[src/rtl/blink_requester_if.sv]
// Purpose: groups the requester's event inputs, blinker handshake and status flags.
// Latency: none, wiring only.
// Backpressure: none here; the blinker paces the requester through done_blinking.
// Ports (master = blink_requester):
//   req_error, req_success  in   one-cycle blink events (type 0 / type 1)
//   clear_flags             in   synchronous clear of the sticky flags
//   done_blinking           in   acknowledge from the blinker
//   start_blinking          out  request to the blinker
//   blinkType               out  0 = error pattern, 1 = success pattern
//   busy, overflow, timeout_err  out  status
interface blink_requester_if;
    logic req_error;
    logic req_success;
    logic clear_flags;
    logic start_blinking;
    logic blinkType;
    logic done_blinking;
    logic busy;
    logic overflow;
    logic timeout_err;

    modport master (
        input  req_error,
        input  req_success,
        input  clear_flags,
        input  done_blinking,
        output start_blinking,
        output blinkType,
        output busy,
        output overflow,
        output timeout_err
    );

    modport slave (
        output req_error,
        output req_success,
        output clear_flags,
        output done_blinking,
        input  start_blinking,
        input  blinkType,
        input  busy,
        input  overflow,
        input  timeout_err
    );
endinterface

[src/rtl/blink_requester.sv]
// Purpose: queues blink events and replays them as a four-phase start/done handshake.
// Latency: request in cycle N -> blinkType valid at N+2 -> start_blinking high at N+3.
// Backpressure: DEPTH-entry queue; pushes to a full queue are dropped and set overflow.
// Ports:
//   hwclk   in  system clock
//   rst_n   in  asynchronous active-low reset
//   bus     blink_requester_if.master (events, handshake, status flags)
module blink_requester #(
    parameter int unsigned DEPTH   = 4,
    parameter logic [31:0] TIMEOUT = 32'd48000000
) (
    input  logic                  hwclk,
    input  logic                  rst_n,
    blink_requester_if.master     bus
);
    localparam int unsigned AW = $clog2(DEPTH);
    localparam int unsigned CW = AW + 1;

    typedef enum logic [1:0] {
        IDLE    = 2'd0,
        SETUP   = 2'd1,
        REQ     = 2'd2,
        RELEASE = 2'd3
    } state_t;

    state_t          state;
    state_t          state_nxt;
    logic [DEPTH-1:0] mem;
    logic [AW-1:0]   wr_ptr;
    logic [AW-1:0]   rd_ptr;
    logic [CW-1:0]   count;
    logic [CW-1:0]   free_slots;
    logic [31:0]     wd;
    logic            wd_expired;
    logic            pop;
    logic            acc_err;
    logic            acc_suc;
    logic            drop;
    logic            to_fire;
    logic            start_c;
    logic            blink_type_q;
    logic            overflow_q;
    logic            timeout_q;

    // A pop in this cycle frees its slot for this cycle's pushes, so a full
    // queue that is being drained still accepts one new entry.
    assign free_slots = CW'(DEPTH) - count + {{(CW-1){1'b0}}, pop};

    // Error is pushed ahead of success when both arrive together.
    assign acc_err = bus.req_error   && (free_slots != '0);
    assign acc_suc = bus.req_success && (free_slots > {{(CW-1){1'b0}}, acc_err});
    assign drop    = (bus.req_error && !acc_err) || (bus.req_success && !acc_suc);

    assign wd_expired = (wd == TIMEOUT - 32'd1);

    // ---------------- FSM: state register ----------------
    always_ff @(posedge hwclk or negedge rst_n) begin
        if (!rst_n) begin
            state <= IDLE;
        end else begin
            state <= state_nxt;
        end
    end

    // ---------------- FSM: next state and outputs ----------------
    always_comb begin
        state_nxt = state;
        pop       = 1'b0;
        to_fire   = 1'b0;
        start_c   = 1'b0;
        case (state)
            IDLE: begin
                if (count != '0) begin
                    pop       = 1'b1;
                    state_nxt = SETUP;
                end
            end
            // One dead cycle so blinkType settles before start rises; the
            // blinker samples the type on the start edge.
            SETUP: begin
                state_nxt = REQ;
            end
            REQ: begin
                start_c = 1'b1;
                if (bus.done_blinking) begin
                    state_nxt = RELEASE;
                end else if (wd_expired) begin
                    to_fire   = 1'b1;
                    state_nxt = RELEASE;
                end
            end
            RELEASE: begin
                if (!bus.done_blinking) begin
                    state_nxt = IDLE;
                end else if (wd_expired) begin
                    to_fire   = 1'b1;
                    state_nxt = IDLE;
                end
            end
            default: begin
                state_nxt = IDLE;
            end
        endcase
    end

    // ---------------- Watchdog ----------------
    // Restarts from zero on every state change, so each handshake phase
    // gets its own TIMEOUT-cycle budget.
    always_ff @(posedge hwclk or negedge rst_n) begin
        if (!rst_n) begin
            wd <= '0;
        end else if (state_nxt != state) begin
            wd <= '0;
        end else if (state == REQ || state == RELEASE) begin
            wd <= wd + 32'd1;
        end else begin
            wd <= '0;
        end
    end

    // ---------------- Event queue ----------------
    always_ff @(posedge hwclk or negedge rst_n) begin
        if (!rst_n) begin
            mem    <= '0;
            wr_ptr <= '0;
            rd_ptr <= '0;
            count  <= '0;
        end else begin
            if (acc_err) begin
                mem[wr_ptr] <= 1'b0;
            end
            if (acc_suc) begin
                mem[wr_ptr + AW'(acc_err)] <= 1'b1;
            end
            wr_ptr <= wr_ptr + AW'(acc_err) + AW'(acc_suc);
            if (pop) begin
                rd_ptr <= rd_ptr + AW'(1);
            end
            count <= count + CW'(acc_err) + CW'(acc_suc) - CW'(pop);
        end
    end

    // blinkType only changes when an entry is taken, i.e. entering SETUP.
    always_ff @(posedge hwclk or negedge rst_n) begin
        if (!rst_n) begin
            blink_type_q <= 1'b0;
        end else if (pop) begin
            blink_type_q <= mem[rd_ptr];
        end
    end

    // ---------------- Sticky flags ----------------
    // A set event in the same cycle as clear_flags keeps the flag high.
    always_ff @(posedge hwclk or negedge rst_n) begin
        if (!rst_n) begin
            overflow_q <= 1'b0;
            timeout_q  <= 1'b0;
        end else begin
            if (drop) begin
                overflow_q <= 1'b1;
            end else if (bus.clear_flags) begin
                overflow_q <= 1'b0;
            end
            if (to_fire) begin
                timeout_q <= 1'b1;
            end else if (bus.clear_flags) begin
                timeout_q <= 1'b0;
            end
        end
    end

    // start is decoded from state so an asynchronous reset drops it at once.
    assign bus.start_blinking = start_c;
    assign bus.blinkType      = blink_type_q;
    assign bus.busy           = (state != IDLE) || (count != '0);
    assign bus.overflow       = overflow_q;
    assign bus.timeout_err    = timeout_q;
endmodule

[src/flat_wrapper.sv]
// flat-port wrapper written by rule: the top's interface ports become plain ports
module blink_requester_flat 
#(
    parameter int unsigned DEPTH   = 4,
    parameter logic [31:0] TIMEOUT = 32'd48000000
)
  (hwclk, rst_n, bus_req_error, bus_req_success, bus_clear_flags, bus_done_blinking, bus_start_blinking, bus_blinkType, bus_busy, bus_overflow, bus_timeout_err);
  blink_requester_if bus_i ();
  input  logic hwclk;
  input  logic rst_n;
  input wire logic [$bits(bus_i.req_error)-1:0] bus_req_error;
  input wire logic [$bits(bus_i.req_success)-1:0] bus_req_success;
  input wire logic [$bits(bus_i.clear_flags)-1:0] bus_clear_flags;
  input wire logic [$bits(bus_i.done_blinking)-1:0] bus_done_blinking;
  output wire logic [$bits(bus_i.start_blinking)-1:0] bus_start_blinking;
  output wire logic [$bits(bus_i.blinkType)-1:0] bus_blinkType;
  output wire logic [$bits(bus_i.busy)-1:0] bus_busy;
  output wire logic [$bits(bus_i.overflow)-1:0] bus_overflow;
  output wire logic [$bits(bus_i.timeout_err)-1:0] bus_timeout_err;
  assign bus_i.req_error = bus_req_error;
  assign bus_i.req_success = bus_req_success;
  assign bus_i.clear_flags = bus_clear_flags;
  assign bus_i.done_blinking = bus_done_blinking;
  assign bus_start_blinking = bus_i.start_blinking;
  assign bus_blinkType = bus_i.blinkType;
  assign bus_busy = bus_i.busy;
  assign bus_overflow = bus_i.overflow;
  assign bus_timeout_err = bus_i.timeout_err;
  blink_requester #(.DEPTH(DEPTH), .TIMEOUT(TIMEOUT)) u_core (.hwclk(hwclk), .rst_n(rst_n), .bus(bus_i));
endmodule
[config.mk]
export PLATFORM = ihp-sg13g2
export DESIGN_NAME = blink_requester_flat
export DESIGN_NICKNAME = d
export VERILOG_FILES = /design/src/rtl/blink_requester_if.sv /design/src/rtl/blink_requester.sv /design/src/flat_wrapper.sv
export SDC_FILE = /design/constraint.sdc
export NUM_CORES = 1
export LEC_CHECK = 0
export BUFFER_PORTS_ARGS = -buffer_cell sg13g2_buf_2
export CAP_MARGIN = 0
export CORE_MARGIN = 20
export CORE_UTILIZATION = 35
export CTS_CLUSTER_DIAMETER = 100
export CTS_CLUSTER_SIZE = 7
export DETAILED_ROUTE_END_ITERATION = 8
export GPL_ROUTABILITY_DRIVEN = 0
export HOLD_SLACK_MARGIN = 0.02
export PLACE_DENSITY = 0.53
export SLEW_MARGIN = 20
export SYNTH_ARGS = -nofsm -noshare
export SYNTH_HDL_FRONTEND = slang
export SYNTH_SLANG_ARGS = --single-unit
[constraint.sdc]
create_clock -name hwclk -period 1.6 [get_ports hwclk]
set_clock_uncertainty 0.1 [all_clocks]
set_input_delay 0.16 -clock hwclk [delete_from_list [all_inputs] [get_ports hwclk]]
set_output_delay 0.16 -clock hwclk [all_outputs]
set_load 0.01 [all_outputs]
[ihp-sg13g2_excerpts/config.mk]
# From ihp-sg13g2/config.mk (excerpt)
# The design's config.mk overrides what is set with ?=.
export DONT_USE_CELLS += \
sg13g2_lgcp_1 \
sg13g2_sighold \
sg13g2_slgcp_1 \
sg13g2_dfrbp_2
export IO_PLACER_V ?= Metal2
export IO_PLACER_H ?= Metal3
export CORE_MARGIN ?= 17.5
export PLACE_DENSITY ?= 0.65
export MIN_ROUTING_LAYER    ?= Metal2
export MAX_ROUTING_LAYER    ?= Metal5
[ihp-sg13g2_excerpts/tech.lef]
# From ihp-sg13g2/lef/sg13g2_tech.lef (excerpt)
LAYER Metal2
  TYPE ROUTING ;
  DIRECTION VERTICAL ;
  PITCH 0.48 ;
  WIDTH 0.20 ;
END Metal2
LAYER Metal3
  TYPE ROUTING ;
  DIRECTION HORIZONTAL ;
  PITCH 0.42 ;
  WIDTH 0.20 ;
END Metal3
LAYER Metal4
  TYPE ROUTING ;
  DIRECTION VERTICAL ;
  PITCH 0.48 ;
  WIDTH 0.20 ;
END Metal4
LAYER Metal5
  TYPE ROUTING ;
  DIRECTION HORIZONTAL ;
  PITCH 0.42 ;
  WIDTH 0.20 ;
END Metal5
# From ihp-sg13g2/lef/sg13g2_stdcell.lef (excerpt)
SITE CoreSite
  CLASS CORE ;
  SIZE 0.48 BY 3.78 ;
END CoreSite
[ihp-sg13g2_excerpts/setRC.tcl]
# From ihp-sg13g2/setRC.tcl (excerpt)
# Resistance in kohm and capacitance in pF, per um of wire. Final timing uses extracted values instead.
set_layer_rc -layer Metal2 -resistance 2.53519E-03 -capacitance 1.69121E-04
set_layer_rc -layer Metal3 -resistance 1.54329E-03 -capacitance 1.82832E-04
set_layer_rc -layer Metal4 -resistance 6.31424E-04 -capacitance 1.66454E-04
set_layer_rc -layer Metal5 -resistance 6.84051E-04 -capacitance 8.57431E-05
set_wire_rc -signal -resistance 2.07259E-03 -capacitance 1.73072E-04
set_wire_rc -clock -resistance 2.48603E-03 -capacitance 1.44812E-04
[ihp-sg13g2_excerpts/cells.lib]
/* An excerpt, not the whole library; the values are those that the flow read. Cells: for some kinds
   of gate, the type with the most instances after synthesis of the first run. Some cells of the
   worst setup path after synthesis of the first run are included. Delay tables are given for some
   arcs of that path, cut to the rows and columns near its slews and loads. Where several tables fit
   an arc's edges, the slowest sets its delay; tables that set no delay on this path are left out.
   Everything else is left out. */
/* ihp-sg13g2/lib/sg13g2_stdcell_typ_1p20V_25C.lib */
library (sg13g2_stdcell_typ_1p20V_25C) {
  delay_model : table_lookup;
  capacitive_load_unit (1,pf);
  leakage_power_unit : "1pW";
  time_unit : "1ns";
  voltage_unit : "1V";
  input_threshold_pct_fall : 50;
  input_threshold_pct_rise : 50;
  nom_temperature : 25;
  nom_voltage : 1.2;
  output_threshold_pct_fall : 50;
  output_threshold_pct_rise : 50;
  slew_lower_threshold_pct_fall : 20;
  slew_lower_threshold_pct_rise : 20;
  slew_upper_threshold_pct_fall : 80;
  slew_upper_threshold_pct_rise : 80;
  operating_conditions (sg13g2_stdcell_typ_1p20V_25C) {
    process : 1;
    temperature : 25;
    voltage : 1.2;
  }
  lu_table_template (TIMING_DELAY_7x7ds1) {
    variable_1 : input_net_transition;
    variable_2 : total_output_net_capacitance;
  }
  cell (sg13g2_buf_4) {
    area : 14.5152;
    pin (X) {
      direction : "output";
      function : "A";
      timing () {
        related_pin : "A";
        timing_sense : positive_unate;
        timing_type : combinational;
        cell_fall (TIMING_DELAY_7x7ds1) {
          index_1 ("0.0186, 0.0966");
          index_2 ("0.001, 0.0936, 0.156");
          values ( \
            "0.0624446, 0.126646, 0.162059", \
            "0.0998451, 0.165055, 0.200625" \
          );
        }
      }
    }
    pin (A) {
      direction : "input";
      capacitance : 0.00370215;
      rise_capacitance : 0.0038592;
      fall_capacitance : 0.00354511;
    }
  }
  cell (sg13g2_dfrbpq_1) {
    area : 48.9888;
    cell_leakage_power : 510.516;
    pin (Q) {
      direction : "output";
      function : "IQ";
    }
    pin (CLK) {
      direction : "input";
      capacitance : 0.00276968;
      rise_capacitance : 0.00296935;
      fall_capacitance : 0.00253673;
    }
    pin (D) {
      direction : "input";
      capacitance : 0.00141962;
      rise_capacitance : 0.00140953;
      fall_capacitance : 0.00142972;
    }
    pin (RESET_B) {
      direction : "input";
      capacitance : 0.00508666;
      rise_capacitance : 0.00509659;
      fall_capacitance : 0.00507838;
    }
    ff (IQ,IQN) {
      clear : "RESET_B'";
      clocked_on : "CLK";
      next_state : "D";
    }
  }
  cell (sg13g2_nand2_1) {
    area : 7.2576;
    cell_leakage_power : 81.2456;
    pin (Y) {
      direction : "output";
      function : "!(A*B)";
    }
    pin (A) {
      direction : "input";
      capacitance : 0.00288593;
      rise_capacitance : 0.00292764;
      fall_capacitance : 0.00284422;
    }
    pin (B) {
      direction : "input";
      capacitance : 0.00297812;
      rise_capacitance : 0.00309603;
      fall_capacitance : 0.0028602;
    }
  }
  cell (sg13g2_nand4_1) {
    area : 10.8864;
    pin (Y) {
      direction : "output";
      function : "!(A*B*C*D)";
      timing () {
        related_pin : "B";
        timing_sense : negative_unate;
        timing_type : combinational;
        cell_fall (TIMING_DELAY_7x7ds1) {
          index_1 ("0.0186, 0.0966");
          index_2 ("0.0234, 0.039, 0.0648");
          values ( \
            "0.249198, 0.371532, 0.573904", \
            "0.281225, 0.404159, 0.607289" \
          );
        }
      }
    }
    pin (A) {
      direction : "input";
      capacitance : 0.00287103;
      rise_capacitance : 0.00290247;
      fall_capacitance : 0.00283958;
    }
    pin (B) {
      direction : "input";
      capacitance : 0.00301034;
      rise_capacitance : 0.00310698;
      fall_capacitance : 0.00291369;
    }
    pin (C) {
      direction : "input";
      capacitance : 0.00302907;
      rise_capacitance : 0.00313842;
      fall_capacitance : 0.00291972;
    }
    pin (D) {
      direction : "input";
      capacitance : 0.00299934;
      rise_capacitance : 0.00312127;
      fall_capacitance : 0.00287742;
    }
  }
  cell (sg13g2_nor2_1) {
    area : 7.2576;
    cell_leakage_power : 82.9235;
    pin (Y) {
      direction : "output";
      function : "!(A+B)";
    }
    pin (A) {
      direction : "input";
      capacitance : 0.00304068;
      rise_capacitance : 0.00301218;
      fall_capacitance : 0.00306918;
    }
    pin (B) {
      direction : "input";
      capacitance : 0.00291906;
      rise_capacitance : 0.00299277;
      fall_capacitance : 0.00284534;
    }
  }
  cell (sg13g2_or4_2) {
    area : 16.3296;
    pin (X) {
      direction : "output";
      function : "(A+B+C+D)";
      timing () {
        related_pin : "A";
        timing_sense : positive_unate;
        timing_type : combinational;
        cell_fall (TIMING_DELAY_7x7ds1) {
          index_1 ("0.174, 0.3294, 0.6408");
          index_2 ("0.001, 0.0468");
          values ( \
            "0.277402, 0.382876", \
            "0.308257, 0.41523", \
            "0.353279, 0.464788" \
          );
        }
      }
    }
    pin (A) {
      direction : "input";
      capacitance : 0.00256792;
      rise_capacitance : 0.0025786;
      fall_capacitance : 0.00255723;
    }
    pin (B) {
      direction : "input";
      capacitance : 0.00249513;
      rise_capacitance : 0.00252724;
      fall_capacitance : 0.00246302;
    }
    pin (C) {
      direction : "input";
      capacitance : 0.0024635;
      rise_capacitance : 0.00251222;
      fall_capacitance : 0.00241478;
    }
    pin (D) {
      direction : "input";
      capacitance : 0.00237806;
      rise_capacitance : 0.00248319;
      fall_capacitance : 0.00227294;
    }
  }
  cell (sg13g2_xnor2_1) {
    area : 14.5152;
    pin (Y) {
      direction : "output";
      function : "!(A^B)";
      timing () {
        related_pin : "B";
        timing_sense : positive_unate;
        timing_type : combinational;
        when : "A";
        cell_rise (TIMING_DELAY_7x7ds1) {
          index_1 ("0.0186, 0.0966, 0.174");
          index_2 ("0.001, 0.0234, 0.039");
          values ( \
            "0.0680719, 0.134896, 0.177704", \
            "0.100331, 0.168662, 0.211868", \
            "0.121679, 0.190904, 0.234317" \
          );
        }
      }
    }
    pin (A) {
      direction : "input";
      capacitance : 0.00562179;
      rise_capacitance : 0.00565498;
      fall_capacitance : 0.0055886;
    }
    pin (B) {
      direction : "input";
      capacitance : 0.00508831;
      rise_capacitance : 0.00510961;
      fall_capacitance : 0.00506701;
    }
  }
}
Yosys cells after proc, flatten, opt, wreduce, memory -nomap -nowiden
Cells that the tools add are included.

Word-level logic and storage cells: 75. Bits in latches: 0. Memory bits (read-only): 0. Output and inout bits: 5. Memories kept: 0. Register bits: 48. Bits in writable memories: 0. Input port bits: 6.

Equality and inequality tests: 5. Reduce and logical (&&, ||, !) cells: 17. Add/subtract/negate cells: 9. Divide/modulo/power cells: 0. Shift operators: 0. Muxes and demuxes: 26. Bitwise operators: 3. Multipliers: 0. Order comparisons: 6.

Operator list (count): 32-bit two-way mux (2); 32-bit by 1-bit adder with 32-bit output (second input constant) (1); 32-bit by 26-bit == test with 1-bit output (second input constant) (1); 1-bit two-way mux (12); 2-bit two-way mux (5); 3-bit by 1-bit adder with 3-bit output (3); 2-bit by 3-bit less-than comparator with 1-bit output (second input constant) (3); 4-bit two-way mux (2); 2-bit one-hot mux with 4 select lines (1); 1-bit logical AND (6); 2-bit nonzero test (3); 3-bit nonzero test (2); 2-bit by 1-bit adder with 2-bit output (2); 4-bit AND (1); 1-bit demux with 2-bit select (2); 2-bit == test (second input constant) (2); 2-bit by 1-bit greater-or-equal comparator with 1-bit output (second input constant) (2); 4-bit NOT (1); 4-bit OR (1); 3-bit by 1-bit > comparator with 1-bit output (1); 1-bit logical OR (3); 3-bit by 1-bit subtractor with 3-bit output (1); 3-bit subtractor (first input constant) (1); 2-bit by 1-bit adder with 2-bit output (second input constant) (1); other kinds (6) (7).

Longest topological paths before layout
Gate-level depths: netlist of the first run.

Depth in word-level cells: 13. Gate-level depth with buffers: 7.

Worst setup path after synthesis of the first run
OpenSTA, ideal clock, no wires.

Path type: reg2reg. Start: reg u_core.wd[0]. End: reg u_core.wd[31]. Arrival time: 1245 ps. Cell stages (with the launch flop): 7. Period minus slack after synthesis: 1464 ps. Slack: 136 ps. Path through: dfrbpq_1 -> nand4_1 -> or4_2 -> buf_4 -> nor4_1 -> xnor2_1 -> nor2_1.

Cells in the longest elaborated chain, start to end: 6.

Ends and longest elaborated chain: from (decl) (line blink_requester.sv:33) `logic [31:0] wd;`; from (signal assigned) (line blink_requester.sv:115) `wd <= wd + 32'd1;`; branches (longest 5 deep; another with 32-bit by 1-bit adder with 32-bit output); 32-bit two-way mux (*) (line blink_requester.sv:112) `end else if (state_nxt != state) begin`.

Every way passes the cells marked *. A chain may end at the register's enable or synchronous reset.

Final worst setup path of the first run
Start: reg u_core.wd[2]. End: reg u_core.wd[21].

Same word-level chain as after synthesis.

Use of the excerpt's cells after synthesis of the first run
Cells by type: dfrbpq_1 (count 48, area 2351.5 um^2); nor2_1 (count 45, area 326.6 um^2); nand2_1 (count 27, area 196.0 um^2); xnor2_1 (count 21, area 304.8 um^2); nand4_1 (count 8, area 87.1 um^2); or4_2 (count 1, area 16.3 um^2); buf_4 (count 1, area 14.5 um^2); other types (24) (count 141, area 1545.7 um^2); all cells (count 292, area 4842.5 um^2).

Cell delays on the worst setup path before layout of the first run
OpenSTA, ideal clock, no wires.

Path type: reg2reg. Clock arrival at the launching flip-flop: 0.0000 ns.

Arcs: dfrbpq_1 (arc CLK to Q, transitions rise to rise, slew at the input 0.0000 ns, fanout 6, load 0.0200 pF, arc delay 0.2025 ns, output arrival 0.2025 ns); nand4_1 (arc B to Y, transitions rise to fall, slew at the input 0.0900 ns, fanout 6, load 0.0262 pF, arc delay 0.3002 ns, output arrival 0.5027 ns); or4_2 (arc A to X, transitions fall to fall, slew at the input 0.3128 ns, fanout 1, load 0.0036 pF, arc delay 0.3109 ns, output arrival 0.8136 ns); buf_4 (arc A to X, transitions fall to fall, slew at the input 0.0551 ns, fanout 10, load 0.0301 pF, arc delay 0.1003 ns, output arrival 0.9138 ns); nor4_1 (arc A to Y, transitions fall to rise, slew at the input 0.0386 ns, fanout 1, load 0.0051 pF, arc delay 0.1713 ns, output arrival 1.0852 ns); xnor2_1 (arc B to Y, transitions rise to rise, slew at the input 0.1494 ns, fanout 1, load 0.0030 pF, arc delay 0.1210 ns, output arrival 1.2062 ns); nor2_1 (arc B to Y, transitions rise to fall, slew at the input 0.0768 ns, fanout 1, load 0.0014 pF, arc delay 0.0392 ns, output arrival 1.2453 ns).

Arrival time: 1.2453 ns. Required time: 1.3808 ns. Slack: 0.1355 ns.

==> results of run 1 <==
==> cell families after synthesis <==
group / Yosys count / share of synthesized area
XOR/XNOR: 38 / 0.114
AND/OR/NAND/NOR: 144 / 0.268
buffers and inverters: 27 / 0.0461
AO/OA/AOI/OAI: 30 / 0.0633
multiplexers: 5 / 0.0229
flip-flops: 48 / 0.486
==> path summary, 6_finish.rpt <==
path	from	to	slack [ps]	cells after the start
max reg2reg	u_core.wd[2]$_DFF_PN0_	u_core.wd[21]$_DFF_PN0_	150	7
max	u_core.wd[2]$_DFF_PN0_	u_core.wd[21]$_DFF_PN0_	150	7
min reg2reg	u_core.rd_ptr[1]$_DFFE_PN0P_	u_core.rd_ptr[1]$_DFFE_PN0P_	190	1
max in group asynchronous	rst_n	u_core.wd[21]$_DFF_PN0_	890	3
min in group hwclk	bus_clear_flags	u_core.bus.timeout_err$_DFFE_PN0P_	70	4
min	rst_n	u_core.bus.overflow$_DFFE_PN0P_	70	1
==> area by class of cell <==
| class | count | area (µm²) | share of cell area |
|---|---|---|---|
| Sequential cell | 48 | 2350 | 0.453 |
| Multi-Input combinational cell | 217 | 2270 | 0.437 |
| Timing Repair Buffer | 43 | 350 | 0.0675 |
| Clock buffer | 9 | 131 | 0.0252 |
| Inverter | 16 | 87.1 | 0.0168 |
==> layout by cell type (no fill, tap or decap), drive strengths merged, types with 3 or more instances in the layout <==
cell type,Yosys,layout
a21oi,9,9
a221oi,5,5
a22oi,4,4
and2,3,3
and3,3,3
buf,11,51
dfrbpq,48,48
inv,16,16
mux2,4,4
nand2,27,27
nand2b,4,4
nand3,19,19
nand4,8,8
nor2,45,45
nor2b,3,3
nor3,10,10
nor4,11,11
o21ai,12,12
or3,4,4
xnor2,21,21
xor2,17,17
==> where the power goes <==
| group | internal, W | switching (W) | total [W] |
|---|---|---|---|
| clock | 0.000207 | 0.000251 | 0.000459 |
| sequential | 0.00191 | 0.000140 | 0.00205 |
| combinational | 0.000367 | 0.000441 | 0.000808 |
==> sequential cells by signal, summed over array words and instances, names as in the netlist <==
signal                  flops
u_core.wd                  32
u_core.state                2
u_core.count                3
u_core.bus.timeout_err      1
u_core.wr_ptr               2
u_core.bus.overflow         1
u_core.rd_ptr               2
u_core.mem                  4
u_core.bus.blinkType        1
==> through the flow <==
step | cell area (µm²) | total power [W]
2_1_floorplan | 4840 | 0.00271
3_3_place_gp | 5040 | 0.00289
3_5_place_dp | 5040 | 0.00289
4_1_cts | 5190 | 0.00335
5_1_grt | 5190 | 0.00350
6_report | 5190 | 0.00332
==> synthesized netlist by cell type (8+ instances only) <==
master	n	area share
xor2_1	17	0.051
nor3_1	10	0.019
nand4_1	8	0.018
nor4_1	8	0.018
o21ai_1	12	0.022
nor2_1	45	0.067
inv_1	16	0.018
a21oi_1	9	0.017
nand2_1	27	0.040
xnor2_1	21	0.063
nand3_1	19	0.036
dfrbpq_1	48	0.49
==> worst max-delay path, cell delays in order, from the launching register on <==
cell	delay [ps]
dfrbpq_1	220
nand4_1	110
buf_2	130
or4_2	310
buf_1	120
nor4_1	170
xnor2_1	130
nor2_1	40
==> layer usage <==
layer / global-route usage / vias to the layer above
Metal5: 0 / -
Metal2: 0.106 / 939
Metal3: 0.0725 / 38
Metal4: 0 / 0
Metal1: - / 1125
==> impl_metrics.ini, run 1 <==
[die]
num_rows = 30
die-width_um = 158
die_area_um2 = 24800
core_area_um2 = 13300
die_h_um = 158
taps = 0
initial_utilization = 0.365
io_pins = 11

[routing]
wl_um = 7440
post_drt_wl_per_cell_um = 22.3
drt-vias-per-instance = 6.31
dr.first_iter.drc_count = 89
metal2_length_um = 3980
first_pass_iters = 4
drtAntennaViolNets = 0
topRoutingLayerUsed = Metal4
route.vias.total = 2102
wl_metal3_um = 3290
drc_errors = 0
wl_metal4_um = 165

[global_routing]
grt_antenna_before_repair = 0
grt_pass1_wl_um = 12400
grt_use_total = 0.0437
grt_overflow = 0
grt_max_degree = 9
grt_pass1_vias = 2157

[logic_synthesis]
yosysSeqAreaShare = 0.486
ys_ff_latch = 48
synth_fp_nets = 298
netlist_area_um2 = 4840
syn_inst = 292
ys_warn_count = 1
synth_cell_types = 31
synthFlopType = dfrbpq_1
avgSynthCellArea_um2 = 16.6

[final_layout]
stdcell_count = 333
antennaDiodeCount = 0
nNetsFinal = 341
syn2layout_area_growth_pct = 7.12
final_util = 0.391
fillers = 832
drive_above_1_share = 0.0901

[flow_run]
drv_cap = 0

[placement]
hpwl_um = 5770
placed_cells = 323
dp_slack_ps = 140
portBuffers = 10

[clock_network]
worstSkewPairLatency_ps = 230
h-tree-depth = 3
cts_tree = done
hold_buffers = 1
cts_made_buffers = 9
cts.sinks = 48
ctsLongestPathBuffers = 2
clockRootBuffer = buf_4
cts_resized = 0
post-cts-setup-buffers = 0
clkTransAtPathRegs_ps = 50

[sta]
finalCritPeriodShare = 0.909
period_needed_ps = 1450
fin_hold_ws_ps = 73.5
tightest_slew_ps = 250
setup-violations-final = 0
slew_violations = 0
slew_headroom = 0.900
rsz0062_at_grt = no
setup_tns_ps = 0
fanout_violations = 0
worst_slack_ps = 146
hold_viol = 0
clock.fmax_mhz = 688

[setup_path]
cp_data_required_time_ps = 1610
worstPathArrival_ps = 1470
start_kind = flop
crit_fanout = 7
endpoint_kind = flop
crit_type = reg2reg

[pwr]
p_per_area_nw_per_um2 = 640
leakage_nw = 525
peakVddDrop_uv = 3230

[min_path]
hold_path.class = in2async

[status]
status = complete, no violations
Power figures use the tool's default switching activity.
==> run 2: changes to the inputs <==
--- a/config.mk
+++ b/config.mk
@@ -7,6 +7,7 @@
 export LEC_CHECK = 0
 export BUFFER_PORTS_ARGS = -buffer_cell sg13g2_buf_2
 export CAP_MARGIN = 0
+export CORE_ASPECT_RATIO = 1.4
 export CORE_MARGIN = 20
 export CORE_UTILIZATION = 35
 export CTS_CLUSTER_DIAMETER = 100
==> impl_metrics.ini, run 2 (synthesis gave the netlist of run 1 again) <==
[status]
status = complete, no violations

[pwr]
peakVddDrop_uv = 4960
p_per_area_nw_per_um2 = 644
leakage_nw = 535

[placement]
portBuffers = 10
hpwl_um = 5780

[final_layout]
nNetsFinal = 334
largest_register_ffs = 32
drive_above_1_share = 0.0890
reg.largest.list = u_core.wd (32), u_core.mem (4), u_core.count (3)
layout_common_cells = 47 x dfrbpq_1, 45 x nor2_1, 27 x nand2_1
syn2layout_area_growth_pct = 5.84
antennaDiodeCount = 0
final_common_cell = dfrbpq_1
regMostFlops = u_core.wd

[routing]
metal2_length_um = 4170
wl_metal4_um = 167
wl_um = 7650
dr.first_iter.drc_count = 70
wl_metal3_um = 3310
drc_errors = 0
drtAntennaViolNets = 0
drt-vias-per-instance = 6.31
first_pass_iters = 4
post_drt_wl_per_cell_um = 23.5
route.vias.total = 2057

[global_routing]
grt_use_total = 0.0450
grt_overflow = 0
grt_antenna_before_repair = 0
grt_pass1_vias = 2142
grt_pass1_wl_um = 12700
grt_max_degree = 9

[die]
num_rows = 36
taps = 0
io_pins = 11
die_h_um = 179
die-width_um = 139
die_area_um2 = 25000
core_area_um2 = 13500
initial_utilization = 0.360

[sta]
tightest_slew_ps = 282
slew_headroom = 0.887
setup_tns_ps = 0
slew_violations = 0
hold_viol = 0
finalCritPeriodShare = 0.923
setup-violations-final = 0
clock.fmax_mhz = 677
period_needed_ps = 1480
fin_hold_ws_ps = 34.8
fanout_violations = 0

[clock_network]
clkTransAtPathRegs_ps = 40
cts.sinks = 48
ctsLongestPathBuffers = 2
cts_tree = done
worstSkewPairLatency_ps = 230
h-tree-depth = 3
cts_made_buffers = 9
clockRootBuffer = buf_4

[flow_run]
drv_cap = 0

[min_path]
hold_path.class = in2reg

[setup_path]
crit_fanout = 5
worstPathArrival_ps = 1500
cp_data_required_time_ps = 1620
endpoint_kind = flop
start_kind = flop
crit_type = reg2reg
[run 2: cell types whose count changed in the layout (fill, tap and decap cells not counted)]
cell,delta
buf_2,-2
buf_1,-4
dfrbpq_2,+1
dlygate4sd3_1,-1
dfrbpq_1,-1
[run 2: power by group]
group | internal (W) | switching (W)
sequential | 0.00192 | 0.000140
clock | 0.000207 | 0.000251
combinational | 0.000352 | 0.000436
[run 2: path summary, 6_finish.rpt]
check | cells past startpoint | startpoint | slack (ps) | end
max reg2reg | 8 | u_core.wd[1]$_DFF_PN0_ | 120 | u_core.state[0]$_DFF_PN0_
min reg2reg | 1 | u_core.rd_ptr[1]$_DFFE_PN0P_ | 200 | u_core.rd_ptr[1]$_DFFE_PN0P_
max | 8 | u_core.wd[1]$_DFF_PN0_ | 120 | u_core.state[0]$_DFF_PN0_
min | 4 | bus_clear_flags | 30 | u_core.bus.timeout_err$_DFFE_PN0P_
max in group asynchronous | 3 | rst_n | 950 | u_core.wd[7]$_DFF_PN0_
min in group asynchronous | 1 | rst_n | 70 | u_core.wd[29]$_DFF_PN0_
[run 2: metrics by stage]
stage	cells	worst slack, ps	util	total power, W	area, µm²
after floorplan	292	136	-	0.00271	4840
after global placement	314	146	0.369	0.00286	4970
after detailed placement	314	80.3	0.369	0.00287	4970
after CTS	323	53.6	0.379	0.00333	5100
after global routing	326	-4.40	0.381	0.00349	5130
final	326	124	0.381	0.00330	5130
[run 2: cell type report]
class | count | area (µm²)
multi-input cells | 217 | 2270
flip-flops and latches | 48 | 2350
inverters | 16 | 87.1
fillers | 864 | 8330
clock buffers | 9 | 131
repair buffers | 36 | 287
[run 2: critical path, stage by stage (launching register included)]
cell and delay (ps):
dfrbpq_2 220, nand4_1 120, buf_2 130, nor4_2 170
nand4_1 210, buf_1 110, buf_1 90, mux2_1 130
or2_1 100
[run 2: repair_timing]
action,4_1_cts,5_1_grt
endpoints found under the setup margin,0,26
hold endpoints to repair,0,0
setup buffers,0,3
resized for setup,0,3
hold buffers,0,0
[run 2: routing by layer]
metal | track usage | vias up | share of wire
Metal2 | 0.118 | 920 | 0.54
Metal3 | 0.0684 | 28 | 0.43
Metal5 | 0 | - | 0
Metal4 | 0 | 0 | 0.022
Metal1 | - | 1109 | -
